`src/rtl/sd_dat_pkg.sv`:
```
// Shared definitions for the SD DAT-line paths: FSM states, CRC16 constants and serial CRC step.
package sd_dat_pkg;

  typedef enum logic [1:0] {
    StIdle,
    StData,
    StCrc,
    StEndb
  } dat_state_e;

  localparam logic [15:0] CRC16_POLY = 16'h1021;
  localparam int unsigned CRC_BITS   = 16;
  localparam logic        START_BIT  = 1'b0;
  localparam logic        END_BIT    = 1'b1;

  // One bit of CRC16-CCITT, MSB-first, no reflection.
  function automatic logic [15:0] crc16_next(input logic [15:0] crc, input logic bit_in);
    logic fb;
    fb = crc[15] ^ bit_in;
    return {crc[14:0], 1'b0} ^ (fb ? CRC16_POLY : 16'h0000);
  endfunction

endpackage

```
`src/rtl/dat_crc16_serial.sv`:
```
// Serial CRC16-CCITT generator for one DAT line; shared by receive and transmit paths.
module dat_crc16_serial
  import sd_dat_pkg::*;
(
  input  logic        sd_clock,
  input  logic        reset,
  input  logic        clear,
  input  logic        shift_en,
  input  logic        bit_in,
  output logic [15:0] crc
);

  always_ff @(posedge sd_clock or negedge reset) begin
    if (!reset) begin
      crc <= 16'h0000;
    end else if (clear) begin
      crc <= 16'h0000;
    end else if (shift_en) begin
      crc <= crc16_next(crc, bit_in);
    end
  end

endmodule

```
`src/rtl/wrapper_serial_paralelo.sv`:
```
// SD DAT-line receiver: detects the start bit, deserialises one block into N-bit words,
// then checks per-line CRC16 and the end bit.
module wrapper_serial_paralelo
  import sd_dat_pkg::*;
#(
  parameter int unsigned N           = 8,
  parameter int unsigned M           = 1,
  parameter int unsigned BLOCK_WORDS = 512
) (
  input  logic         sd_clock,
  input  logic         reset,
  input  logic         enable,
  input  logic [M-1:0] dat_in,
  output logic [N-1:0] parallel,
  output logic         word_valid,
  output logic         busy,
  output logic         complete,
  output logic         crc_error,
  output logic         end_error
);

  localparam int unsigned BitsPerWord = N / M;
  localparam int unsigned BitCntW     = (BitsPerWord > 1) ? $clog2(BitsPerWord) : 1;
  localparam int unsigned WordCntW    = $clog2(BLOCK_WORDS + 1);

  dat_state_e          state_q;
  logic [BitCntW-1:0]  bit_cnt_q;
  logic [WordCntW-1:0] word_cnt_q;
  logic [3:0]          crc_cnt_q;
  logic [N-M-1:0]      shreg_q;
  logic                crc_fail_q;

  logic [15:0]  crc_line [M];
  logic [M-1:0] crc_exp_bits;
  logic [N-1:0] shift_word;
  logic         start_det;
  logic         crc_shift;
  logic         crc_mismatch;

  assign start_det  = (state_q == StIdle) && enable && (dat_in == {M{START_BIT}});
  assign crc_shift  = (state_q == StData) && enable;
  assign shift_word = {shreg_q, dat_in};

  for (genvar i = 0; i < M; i++) begin : g_crc
    dat_crc16_serial u_crc (
      .sd_clock (sd_clock),
      .reset    (reset),
      .clear    (start_det),
      .shift_en (crc_shift),
      .bit_in   (dat_in[i]),
      .crc      (crc_line[i])
    );
  end

  // Computed CRCs are frozen during StCrc, so bit crc_cnt_q is sent MSB first.
  always_comb begin
    crc_exp_bits = '0;
    for (int i = 0; i < M; i++) begin
      crc_exp_bits[i] = crc_line[i][4'(CRC_BITS - 1) - crc_cnt_q];
    end
  end

  assign crc_mismatch = |(crc_exp_bits ^ dat_in);

  always_ff @(posedge sd_clock or negedge reset) begin
    if (!reset) begin
      state_q    <= StIdle;
      bit_cnt_q  <= '0;
      word_cnt_q <= '0;
      crc_cnt_q  <= '0;
      shreg_q    <= '0;
      crc_fail_q <= 1'b0;
      parallel   <= '0;
      word_valid <= 1'b0;
      busy       <= 1'b0;
      complete   <= 1'b0;
      crc_error  <= 1'b0;
      end_error  <= 1'b0;
    end else begin
      word_valid <= 1'b0;
      complete   <= 1'b0;
      if (state_q != StIdle && !enable) begin
        // Abort: no further pulses, error outputs keep their value.
        state_q <= StIdle;
        busy    <= 1'b0;
      end else begin
        unique case (state_q)
          StIdle: begin
            if (start_det) begin
              state_q    <= StData;
              busy       <= 1'b1;
              bit_cnt_q  <= '0;
              word_cnt_q <= '0;
              crc_cnt_q  <= '0;
              crc_fail_q <= 1'b0;
              crc_error  <= 1'b0;
              end_error  <= 1'b0;
            end
          end
          StData: begin
            shreg_q <= shift_word[N-M-1:0];
            if (bit_cnt_q == BitCntW'(BitsPerWord - 1)) begin
              bit_cnt_q  <= '0;
              parallel   <= shift_word;
              word_valid <= 1'b1;
              word_cnt_q <= word_cnt_q + WordCntW'(1);
              if (word_cnt_q == WordCntW'(BLOCK_WORDS - 1)) begin
                state_q   <= StCrc;
                crc_cnt_q <= '0;
              end
            end else begin
              bit_cnt_q <= bit_cnt_q + BitCntW'(1);
            end
          end
          StCrc: begin
            if (crc_mismatch) begin
              crc_fail_q <= 1'b1;
            end
            crc_cnt_q <= crc_cnt_q + 4'd1;
            if (crc_cnt_q == 4'(CRC_BITS - 1)) begin
              state_q <= StEndb;
            end
          end
          StEndb: begin
            crc_error <= crc_fail_q;
            end_error <= (dat_in != {M{END_BIT}});
            complete  <= 1'b1;
            busy      <= 1'b0;
            state_q   <= StIdle;
          end
          default: state_q <= StIdle;
        endcase
      end
    end
  end

endmodule

```
`config.mk`:
```
export PLATFORM = ihp-sg13g2
export DESIGN_NAME = wrapper_serial_paralelo
export DESIGN_NICKNAME = d
export VERILOG_FILES = /design/src/rtl/sd_dat_pkg.sv /design/src/rtl/dat_crc16_serial.sv /design/src/rtl/wrapper_serial_paralelo.sv
export SDC_FILE = /design/constraint.sdc
export NUM_CORES = 1
export LEC_CHECK = 0
export ABC_AREA = 0
export CAP_MARGIN = 20
export CORE_UTILIZATION = 50
export CTS_BUF_LIST = sg13g2_buf_8
export DETAILED_ROUTE_END_ITERATION = 6
export DONT_BUFFER_PORTS = 1
export PLACE_DENSITY = 0.8
export SYNTH_ARGS = -nofsm -noshare
export SYNTH_HDL_FRONTEND = slang
export SYNTH_SLANG_ARGS = --single-unit
```
`constraint.sdc`:
```
create_clock -name sd_clock -period 1.5 [get_ports sd_clock]
set_clock_uncertainty 0.2 [all_clocks]
set_input_delay 0.3 -clock sd_clock [delete_from_list [all_inputs] [get_ports sd_clock]]
set_output_delay 0.3 -clock sd_clock [all_outputs]
set_load 0.005 [all_outputs]
```
== Word level (Yosys, flattened, before mapping) ==
Index checks and enable logic that the tools add are counted.
Word-level totals
  latch bits: 0
  logic and storage cells: 93
  register bits: 56
  memory bits (writable): 0
  memories kept: 0
  bits in read-only memories: 0
  output and inout port bits: 13
  input port bits: 4
Cells by class
  shift operators: 0
  reductions and logical operators: 22
  equal/unequal tests: 14
  bitwise gates (word level): 5
  add/subtract/negate cells: 4
  multiplexer cells: 34
  divide/modulo/power cells: 0
  order comparisons: 1
  multipliers: 0
Operator list (number)
  $mux 16: 2
  $mux 10: 2
  $pmux 10 s2: 1
  $xor 16x16->16: 1
  $mux 13: 1
  $mux 4: 3
  $pmux 4 s3: 1
  $reduce_and 4->1: 3
  $add 10x1->10 const B: 1
  $eq 10x9->1 const B: 1
  $mux 1: 10
  $mux 2: 5
  $reduce_bool 2->1: 5
  $ne 3x1->1 const B: 3
  $reduce_and 3->1: 3
  $pmux 1 s2: 4
  $pmux 2 s4: 1
  $mux 3: 2
  $ne 2x1->1 const B: 3
  $pmux 3 s2: 1
  $reduce_bool 3->1: 2
  $lt 4x5->1 const B: 1
  $reduce_and 5->1: 1
  $add 4x1->4 const B: 1
  other kinds (15): 22

== Logic depth before layout (Yosys ltp) ==
Gate-level depths: netlist of run 1.
  word-level depth: 6
  depth in mapped cells: 7

== Cells and area by module ==
From an unflattened synthesis of run 1, not the netlist that was laid out.
Second synthesis, totals
  cell total of the unflattened synthesis: 281
  area total of the unflattened synthesis: 5033.1 um2
Modules (own cells, without submodules)
  wrapper_serial_paralelo: seq. area each 1959.6 um2, area each 3732.1 um2, cells an instance 208, instances 1
  dat_crc16_serial: seq. area each 783.8 um2, area each 1300.9 um2, cells an instance 73, instances 1

== Worst setup path after synthesis of run 1 ==
OpenSTA, ideal clock, no wires.
  kind: input port to flip-flop
  start point: input port dat_in
  end point: register word_cnt_q[9]
  cell stages on the path: 7
  arrival time: 0.994 ns
  setup slack: 0.184 ns
  cells stage by stage: buf_8 or2_1 a21oi_2 and4_1 buf_8 nor2b_2 o21ai_1
Between the ends
  cells in the longest elaborated chain, start to end: 4
RTL lines
  start: declaration: RTL line wrapper_serial_paralelo.sv:13  | input logic [M-1:0] dat_in,
  $not 1->1: RTL line wrapper_serial_paralelo.sv:40  | assign start_det = (state_q == StIdle) && enable && (dat_in == {M{START_BIT}});
  $logic_and 1x1->1: RTL line wrapper_serial_paralelo.sv:40
  $ne 2x1->1 (no source line)
  $reduce_and 4->1 (no source line)
  end signal: assignment: RTL line wrapper_serial_paralelo.sv:106  | word_cnt_q <= word_cnt_q + WordCntW'(1);
  end: declaration: RTL line wrapper_serial_paralelo.sv:28  | logic [WordCntW-1:0] word_cnt_q;
No other way between the ends.
A chain may end at the register's enable or synchronous reset.

== Final worst setup path of run 1 ==
  start point: register bit_cnt_q[0]
  end point: register word_cnt_q[9]
Between the ends
  cells in the longest elaborated chain, start to end: 3
RTL lines
  start: declaration: RTL line wrapper_serial_paralelo.sv:27  | logic [BitCntW-1:0] bit_cnt_q;
  start signal: assignment: RTL line wrapper_serial_paralelo.sv:112  | bit_cnt_q <= bit_cnt_q + BitCntW'(1);
  $eq 3x3->1: RTL line wrapper_serial_paralelo.sv:102  | if (bit_cnt_q == BitCntW'(BitsPerWord - 1)) begin
  $ne 2x1->1 (no source line)
  $reduce_and 4->1 (no source line)
No other way between the ends.

==> out/metrics.yaml, run 1 <==
cells_and_area:
  finalNetCount: 274
  seq_area_sq_mm: 0.00274
  final_cells: 268
  finalInstanceArea_sq_mm: 0.00502
  num_antenna_cells: 0
  areaGrowthSynthToFinish_pct: 3.01
  drive_gt1_share_pct: 5.60
  nFillCells: 484
  multiInputGateArea_sq_mm: 0.00184
routing:
  routed_wl_microns: 6920
  remaining_drc_errors: 0
  avgRoutedWirePerCell_microns: 25.8
  dr.pass1.iters: 4
  antenna_left: 0
  via_count: 1846
  dr.first_iter.drc_count: 139
  vias_per_cell: 6.89
logic_synthesis:
  synth_seq_cells: 56
  synth.distinct_cells: 31
  synthCells: 259
  synthTopCellsByCount: "dfrbpq_1, inv_1, o21ai_1"
  yosys.area.top_type: "dfrbpq_1"
  yosys_warnings: 1
  yosysSeqAreaShare_pct: 56.3
  synth_area_sq_mm: 0.00488
  syn_area_per_cell_sq_um: 18.8
  post-synth-top-count-cell: "dfrbpq_1"
  synth_top_cell_area_share_pct: 56.3
  synthesis.nets: 263
  ys.flop_type: "dfrbpq_1"
  yosys-top-cells-area: "dfrbpq_1, mux2_1, o21ai_1"
worst_setup_path:
  endpoint_kind: "flop"
  path_buf_inv: 0
  max_stage_delay_ps: 270
  cp-start-kind: "flop"
  cp.required_ps: 1360
  crit_arrival_ps: 1240
  crit_type: "reg -> reg"
  cp_slowest_cell: "and4_1"
  path_cells: "nand4_1 -> a21oi_2 -> and4_1 -> nor2b_2 -> o21ai_1"
  path_max_fanout: 7
  critPathTopFamily: "simple AND/OR/NAND/NOR gates"
grt:
  grt-ovfl-total: 0
  grt_pass1_vias: 1849
  grt_start_max_net_pins: 57
  grt_pass1_wl_microns: 11400
  antenna_found_initial: 0
  track_usage_pct: 5.64
cts:
  cts_tree: "built"
  htreeDepth: 3
  cts_resized: 0
  root_buffer: "buf_8"
  post-cts-setup-buffer-count: 0
  clock_path_buffers: 2
  cts_inserted_buffers: 9
  cts.clk_slew.worst_paths_ps: 30
  clock-sinks: 56
  postCtsHoldBufs: 0
  clock_latency_ps: 170
sta:
  setup_violations: 0
  fin_tns_setup_ps: 0
  hold_viol_final: 0
  finalMaxSlewViolations: 0
  worst_pin_slew_ps: 253
  fmax_mhz: 721
  min_period_ps: 1390
  fin_crit_sh_pct: 92.5
  worst_slack_ps: 113
  rsz0062_at_grt: "false"
  fanout_violations: 0
  max_slew_margin_pct: 89.9
  hold_slack_ps: 13.1
run_status:
  outcome: "completed"
floorplan:
  coreArea_sq_mm: 0.00930
  start_util_pct: 52.4
  die_area_sq_mm: 0.0179
  die_w_microns: 134
  num_io_pins: 17
  chipHeight_microns: 134
  taps: 0
  row_count: 25
power_and_ir_drop:
  internal_power_uw: 2740
  switching_share_pct: 14.9
  pwr-share-clk_pct: 23.9
  seqPwrFrac_pct: 71.1
  peakVddDrop_uv: 4960
  power_frac_comb_pct: 5.0
  leakage_uw: 0.294
  power_density_mw_per_mm2: 641
  p_switching_uw: 480
placed_design:
  gp_congestion: 0.436
  placed_area_sq_mm: 0.00481
  port_buffers: 0
  numPlacedInstances: 259
  pre_cts_slack_ps: 131
  place_hpwl_microns: 5000
flow_run:
  cap_violations: 0
min_path:
  hold_class: "in -> reg"
==> worst paths after layout <==
path	slack [ps]	start	end	cells after the start
worst max-delay path	110	bit_cnt_q[0]	word_cnt_q[9]	5
worst min-delay path	10	dat_in	end_error	1
worst max register to register	110	bit_cnt_q[0]	word_cnt_q[9]	5
worst min register to register	90	crc_fail_q	crc_fail_q	2
max in group asynchronous	1040	reset	end_error	0
min in group asynchronous	30	reset	word_cnt_q[3]	0
==> cell usage in the layout (no fill, tap or decap) <==
| cell | netlist | routed |
|---|---|---|
| dfrbpq_1 | 56 | 56 |
| inv_1 | 25 | 25 |
| o21ai_1 | 25 | 25 |
| nand3_1 | 24 | 24 |
| nand2_1 | 22 | 22 |
| mux2_1 | 18 | 18 |
| nor2_1 | 16 | 16 |
| buf_1 | 4 | 12 |
| a21oi_1 | 9 | 9 |
| buf_8 | 2 | 9 |
| xor2_1 | 7 | 7 |
| nand2b_1 | 5 | 5 |
| a22oi_1 | 5 | 5 |
| mux4_1 | 4 | 4 |
| nor2b_1 | 3 | 3 |
| xnor2_1 | 3 | 3 |
| and3_1 | 3 | 3 |
| and2_1 | 3 | 3 |
| nor3_1 | 3 | 3 |
| a21o_1 | 3 | 3 |
| nand4_1 | 2 | 2 |
| a21oi_2 | 2 | 2 |
| a221oi_1 | 2 | 2 |
| nand2b_2 | 1 | 1 |
| nor2_2 | 1 | 1 |
| or2_1 | 1 | 1 |
| nor4_1 | 1 | 1 |
| and4_1 | 1 | 1 |
| nor2b_2 | 1 | 1 |
| buf_2 | 3 | 1 |
==> flip-flops by register name (all words and copies together) (netlist names), 2 cells and up <==
signal,count
crc_cnt_q,4
parallel,8
state_q,2
shreg_q,7
bit_cnt_q,3
g_crc.u_crc.crc,16
word_cnt_q,10
==> cell type report <==
| type | count | area share [%] |
|---|---|---|
| clock buffer | 9 | 4.23 |
| timing repair buffer | 13 | 1.91 |
| sequential | 56 | 54.6 |
| multi-input combinational | 165 | 36.5 |
| inverter | 25 | 2.71 |
==> cells by family (layout without fill, tap and decap cells) <==
family	Yosys count	in the layout	share of synthesized area [%]
compound gates	46	46	9.41
xor+xnor	10	10	2.98
buf+inv	38	47	6.10
flops	56	56	56.3
mux	22	22	9.82
simple gates	87	87	15.4
==> power groups by stage <==
stage	Sequential, uW	Combinational [uW]	Clock [uW]
after floorplan	2280	140	0
after global placement	2300	153	0
after detailed placement	2310	159	0
after CTS	2290	160	787
after global routing	2300	176	842
final	2290	160	770
==> per-stage QoR <==
step | utilization, % | power [uW]
after floorplan | - | 2420
after CTS | 54.0 | 3240
after global placement | 51.7 | 2460
after global routing | 54.0 | 3320
after detailed placement | 51.7 | 2470
final | 54.0 | 3220
==> layer usage <==
metal   vias up  global-route usage [%]  routed length [microns]
Metal1      958                       -                        -
Metal2      839                    14.3                     3760
Metal5        -                       0                        0
Metal4        0                       0                      154
Metal3       49                    8.87                     3010
==> worst register-to-register path, delay by kind of cell, from the launching register on <==
family,cells,stage delay [ps]
DFF,1,250
AOI/OAI and AO/OA,2,230
and+or+nand+nor,3,600
(Power assumes the default switching activity.)
==> run 2, diff against run 1 <==
--- a/config.mk
+++ b/config.mk
@@ -9,3 +9,3 @@
 export CAP_MARGIN = 20
-export CORE_UTILIZATION = 50
+export CORE_UTILIZATION = 35
 export CTS_BUF_LIST = sg13g2_buf_8
@@ -13,3 +13,3 @@
 export DONT_BUFFER_PORTS = 1
-export PLACE_DENSITY = 0.8
+export PLACE_DENSITY = 0.63
 export SYNTH_ARGS = -nofsm -noshare
==> constraint.sdc (replaced) <==
create_clock -name sd_clock -period 1.5 [get_ports sd_clock]
set_clock_uncertainty 0.2 [all_clocks]
set_input_delay 0.075 -clock sd_clock [delete_from_list [all_inputs] [get_ports sd_clock]]
set_output_delay 0.075 -clock sd_clock [all_outputs]
set_load 0.005 [all_outputs]
==> run 2 against run 1 <==
Effect of this change:
- the run now ends with max-fanout violations unresolved
- utilization decreased by 15 points
- critical path depth unchanged
- register-to-register slack improved by 30 ps
- combinational power increased by 24%
- sequential share of layout area decreased by 1.8 points
- first-iteration DRC count unchanged
- wire length about the same
- sequential power about the same
- largest cell class unchanged
- largest power group unchanged
- highest routed layer unchanged
==> out/metrics.yaml, run 2 (synthesis results as in run 1) <==
sta:
  hold_viol_final: 0
  worst_pin_slew_ps: 267
  fin_tns_setup_ps: 0
  fin_crit_sh_pct: 94.6
  max_slew_margin_pct: 89.4
  fmax_mhz: 705
  setup_violations: 0
  rsz0062_at_grt: "true"
  finalMaxSlewViolations: 0
  fanout_violations: 1
  min_period_ps: 1420
  worst_slack_ps: 81.7
run_status:
  outcome: "finished with violations"
  violations: "max-fanout violations"
routing:
  dr.first_iter.drc_count: 139
  routed_wl_microns: 6920
  via_count: 1794
  vias_per_cell: 6.48
  remaining_drc_errors: 0
  dr.pass1.iters: 4
  avgRoutedWirePerCell_microns: 25.0
  antenna_left: 0
floorplan:
  die_w_microns: 153
  die_area_sq_mm: 0.0234
  num_io_pins: 17
  row_count: 30
  taps: 0
  coreArea_sq_mm: 0.0133
  start_util_pct: 36.6
  chipHeight_microns: 153
cts:
  clock_path_buffers: 2
  root_buffer: "buf_8"
  post-cts-setup-buffer-count: 0
  clock_latency_ps: 180
  clock-sinks: 56
  cts_tree: "built"
  cts_inserted_buffers: 9
  cts_resized: 0
  cts.clk_slew.worst_paths_ps: 30
  htreeDepth: 3
cells_and_area:
  regMostFlops: "g_crc.u_crc.crc"
  num_antenna_cells: 0
  finalNetCount: 283
  nFillCells: 792
  layout_commonest_cell: "dfrbpq_1"
  final_cell_mix: "dfrbpq_1, inv_1, o21ai_1"
  drive_gt1_share_pct: 5.78
  areaGrowthSynthToFinish_pct: 6.55
  reg_top3: "g_crc.u_crc.crc (16), word_cnt_q (10), parallel (8)"
  largest_register_ffs: 16
placed_design:
  port_buffers: 0
  pre_cts_slack_ps: 154
  place_hpwl_microns: 4910
  gp_congestion: 0.436
worst_setup_path:
  max_stage_delay_ps: 430
  cp.required_ps: 1360
  endpoint_kind: "flop"
  cp_slowest_cell: "dlygate4sd3_1"
  crit_arrival_ps: 1270
  path_cells: "dlygate4sd3_1 -> nand2_1 -> nor2_1 -> a221oi_1 -> dlygate4sd3_1"
  crit_type: "in -> reg"
  path_max_fanout: 6
  cp-start-kind: "input port"
  cp_common_cell: "dlygate4sd3_1"
power_and_ir_drop:
  peakVddDrop_uv: 7190
  p_total_uw: 3260
  leakage_uw: 0.540
  power_density_mw_per_mm2: 628
grt:
  antenna_found_initial: 0
  grt-ovfl-total: 0
  grt_pass1_wl_microns: 11600
  track_usage_pct: 4.37
  grt_start_max_net_pins: 57
  grt_pass1_vias: 1875
min_path:
  hold_class: "in -> reg"
flow_run:
  cap_violations: 0
[run 2: changes by cell type in the layout (fill, tap and decap cells not counted)]
cell           change
buf_2              -1
buf_8              +1
buf_16             +1
buf_1              +2
dlygate4sd3_1      +6
[run 2: final cells by class]
type / count / area, sq um / area share (%)
flip-flops and latches: 56 / 2740 / 52.8
clock buffers: 9 / 212 / 4.09
multi-input cells: 165 / 1840 / 35.3
inverters: 25 / 136 / 2.62
repair buffers: 22 / 269 / 5.17
[run 2: worst max-delay path: cells and delay by family]
family,cells,cell delay [ps]
buf+inv,2,830
simple gates,2,280
compound gates,1,90
[run 2: per-stage QoR]
step | util [%] | hold slack (ps) | std cells | cell area [sq um]
3_3_place_gp | 36.3 | -30.0 | 261 | 4840
5_1_grt | 39.0 | 35.1 | 277 | 5200
6_report | 39.0 | 7.78 | 277 | 5200
4_1_cts | 38.5 | -183 | 275 | 5130
2_1_floorplan | - | -35.8 | 259 | 4880
3_5_place_dp | 36.3 | -28.9 | 261 | 4840
[run 2: what timing repair did]
action / CTS / global route
setup endpoints to repair: 0 / 1
hold buffers: 5 / 2
endpoints found under the hold margin: 74 / 56
[run 2: final timing paths]
path                                  from       endpoint  slack [ps]  cells after the start
worst min-delay path                dat_in  word_cnt_q[2]           8                      4
max in group asynchronous            reset  word_cnt_q[2]         680                      2
worst max-delay path                enable      end_error          80                      5
worst min register to register  crc_fail_q     crc_fail_q          90                      2
worst max register to register  state_q[1]      end_error         140                      5
min in group asynchronous            reset     shreg_q[1]         390                      2
[run 2: power breakdown]
part	total, uW	switching (uW)	internal (uW)
registers	2280	70.5	2210
clock network	784	342	441
logic	198	96.2	102
total	3260	508	2750
[run 2: metal layers]
metal / vias up / routed length, microns / track usage (%)
Metal3: 23 / 3170 / 6.91
Metal2: 803 / 3560 / 11.1
Metal1: 968 / - / -
Metal4: 0 / 200 / 0
Metal5: - / 0 / 0
==> run 3, diff against run 2 <==
Clock period 1.5 ns to 1.7 ns, I/O delays scaled along.
==> run 3 against run 2 <==
Effect of this change:
- the run still ends with max-fanout violations unresolved
- clock power is 13% lower
- worst setup slack better by 73 ps
- sequential power is 11% lower
- clock-buffer cell count stayed put
- global-route usage hardly changed
- final cell count is 0.72% lower
- critical path depth is 3 higher
- largest power group unchanged
==> out/metrics.yaml, run 3 (synthesis results as in run 1) <==
placed_design:
  placed_area_sq_mm: 0.00482
  pre_cts_slack_ps: 269
  port_buffers: 0
  place_hpwl_microns: 5010
  gp_congestion: 0.436
cells_and_area:
  drive_gt1_share_pct: 5.45
  layout_commonest_cell: "dfrbpq_1"
  nFillCells: 810
  reg_top3: "g_crc.u_crc.crc (16), word_cnt_q (10), parallel (8)"
  largest_register_ffs: 16
  finalNetCount: 281
  finalInstanceArea_sq_mm: 0.00515
  regMostFlops: "g_crc.u_crc.crc"
  seq_area_sq_mm: 0.00274
  multiInputGateArea_sq_mm: 0.00184
  final_cell_mix: "dfrbpq_1, inv_1, o21ai_1"
  num_antenna_cells: 0
  areaGrowthSynthToFinish_pct: 5.54
routing:
  wl_metal4_microns: 173
  dr.pass1.iters: 4
  remaining_drc_errors: 0
  via_count: 1779
  top_layer_used: "Metal4"
  wl_metal2_microns: 3810
  dr.first_iter.drc_count: 109
  antenna_left: 0
  wl_metal3_microns: 3050
  routed_wl_microns: 7040
  vias_per_cell: 6.47
  avgRoutedWirePerCell_microns: 25.6
power_and_ir_drop:
  p_switching_uw: 446
  pwr-share-clk_pct: 23.8
  leakage_uw: 0.538
  internal_power_uw: 2430
  power_density_mw_per_mm2: 558
  power_frac_comb_pct: 5.9
  seqPwrFrac_pct: 70.2
  peakVddDrop_uv: 3410
  switching_share_pct: 15.5
worst_setup_path:
  path_max_fanout: 8
  max_stage_delay_ps: 430
  cp-start-kind: "input port"
  cp_common_cell: "buf_1"
  cp.required_ps: 1540
  critPathTopFamily: "buffers and inverters"
  crit_type: "in -> reg"
  r2r_cells: 6
  path_cells: "dlygate4sd3_1 -> nor2b_1 -> nand2_1 -> buf_1 -> buf_1 -> buf_1 -> nand3_1 -> o21ai_1"
  cp_slowest_cell: "dlygate4sd3_1"
  crit_arrival_ps: 1390
  path_buf_inv: 4
  rr_startpoint: "state_q[1]"
  worstReg2RegEnd: "g_crc[0].u_crc.crc[14]"
  r2r_slack_ps: 260
  endpoint_kind: "flop"
cts:
  htreeDepth: 3
  root_buffer: "buf_8"
  cts_tree: "built"
  clock-sinks: 56
  cts_inserted_buffers: 9
  cts_resized: 0
  postCtsHoldBufs: 3
  clock_path_buffers: 2
  post-cts-setup-buffer-count: 0
  cts.clk_slew.worst_paths_ps: 30
  clock_latency_ps: 180
sta:
  fin_tns_setup_ps: 0
  fin_crit_sh_pct: 90.9
  fmax_mhz: 647
  finalMaxSlewViolations: 0
  worst_slack_ps: 155
  rsz0062_at_grt: "false"
  hold_viol_final: 0
  worst_pin_slew_ps: 280
  max_slew_margin_pct: 88.8
  setup_violations: 0
  min_period_ps: 1540
  fanout_violations: 1
grt:
  grt_start_max_net_pins: 57
  antenna_found_initial: 0
  grt-ovfl-total: 0
  grt_pass1_vias: 1819
  grt_pass1_wl_microns: 11600
  track_usage_pct: 4.35
run_status:
  violations: "max-fanout violations"
  outcome: "finished with violations"
floorplan:
  chipHeight_microns: 153
  row_count: 30
  num_io_pins: 17
  start_util_pct: 36.6
  die_w_microns: 153
  taps: 0
  coreArea_sq_mm: 0.0133
  die_area_sq_mm: 0.0234
min_path:
  worstHoldEndpoint: "g_crc[0].u_crc.crc[13]"
  min_path_cells: 3
  min_from: "dat_in"
  hold_class: "in -> reg"
flow_run:
  cap_violations: 0
[run 3: changes by cell type in the layout (fill, tap and decap cells not counted)]
cell / before / now
dlygate4sd3_1: 6 / 4
buf_8: 10 / 9
buf_1: 14 / 15
[run 3: final cells by class]
class                   instances  share of cell area (%)
flip-flops and latches         56                    53.3
multi-input cells             165                    35.7
clock buffers                   9                    4.12
repair buffers                 20                    4.27
inverters                      25                    2.64
[run 3: tightest hold or removal path, cell delays in order]
cell	delay (ps)
nor2b_1	50
and3_1	130
a21oi_1	50
[run 3: power groups by stage]
stage	registers, uW	logic, uW	clock network, uW
floorplan	2010	123	0
global placement	2030	139	0
detailed placement	2040	143	0
CTS	2020	149	705
global route	2030	190	751
finish	2020	170	685
[run 3: how the worst max path moves through the flow]
stage	end	startpoint	cells past startpoint
CTS	g_crc[0].u_crc.crc[11]	enable	8
finish	g_crc[0].u_crc.crc[3]	enable	8
global route	g_crc[0].u_crc.crc[10]	enable	8
detailed placement	g_crc[0].u_crc.crc[7]	state_q[1]	6
global placement	g_crc[0].u_crc.crc[14]	state_q[1]	6
floorplan	word_cnt_q[9]	bit_cnt_q[0]	6
[run 3: per-stage QoR]
stage / hold slack [ps] / std cells / total power, uW / utilization, %
global placement: -18.9 / 261 / 2170 / 36.2
finish: 3.42 / 275 / 2870 / 38.6
CTS: -168 / 273 / 2870 / 38.1
floorplan: -25.8 / 259 / 2140 / -
detailed placement: -21.1 / 261 / 2180 / 36.2
global route: 32.3 / 275 / 2970 / 38.6
[run 3: routing by layer]
metal	global-route usage, %	vias up
Metal1	-	964
Metal2	11.4	794
Metal3	6.55	21
Metal4	0	0
Metal5	0	-
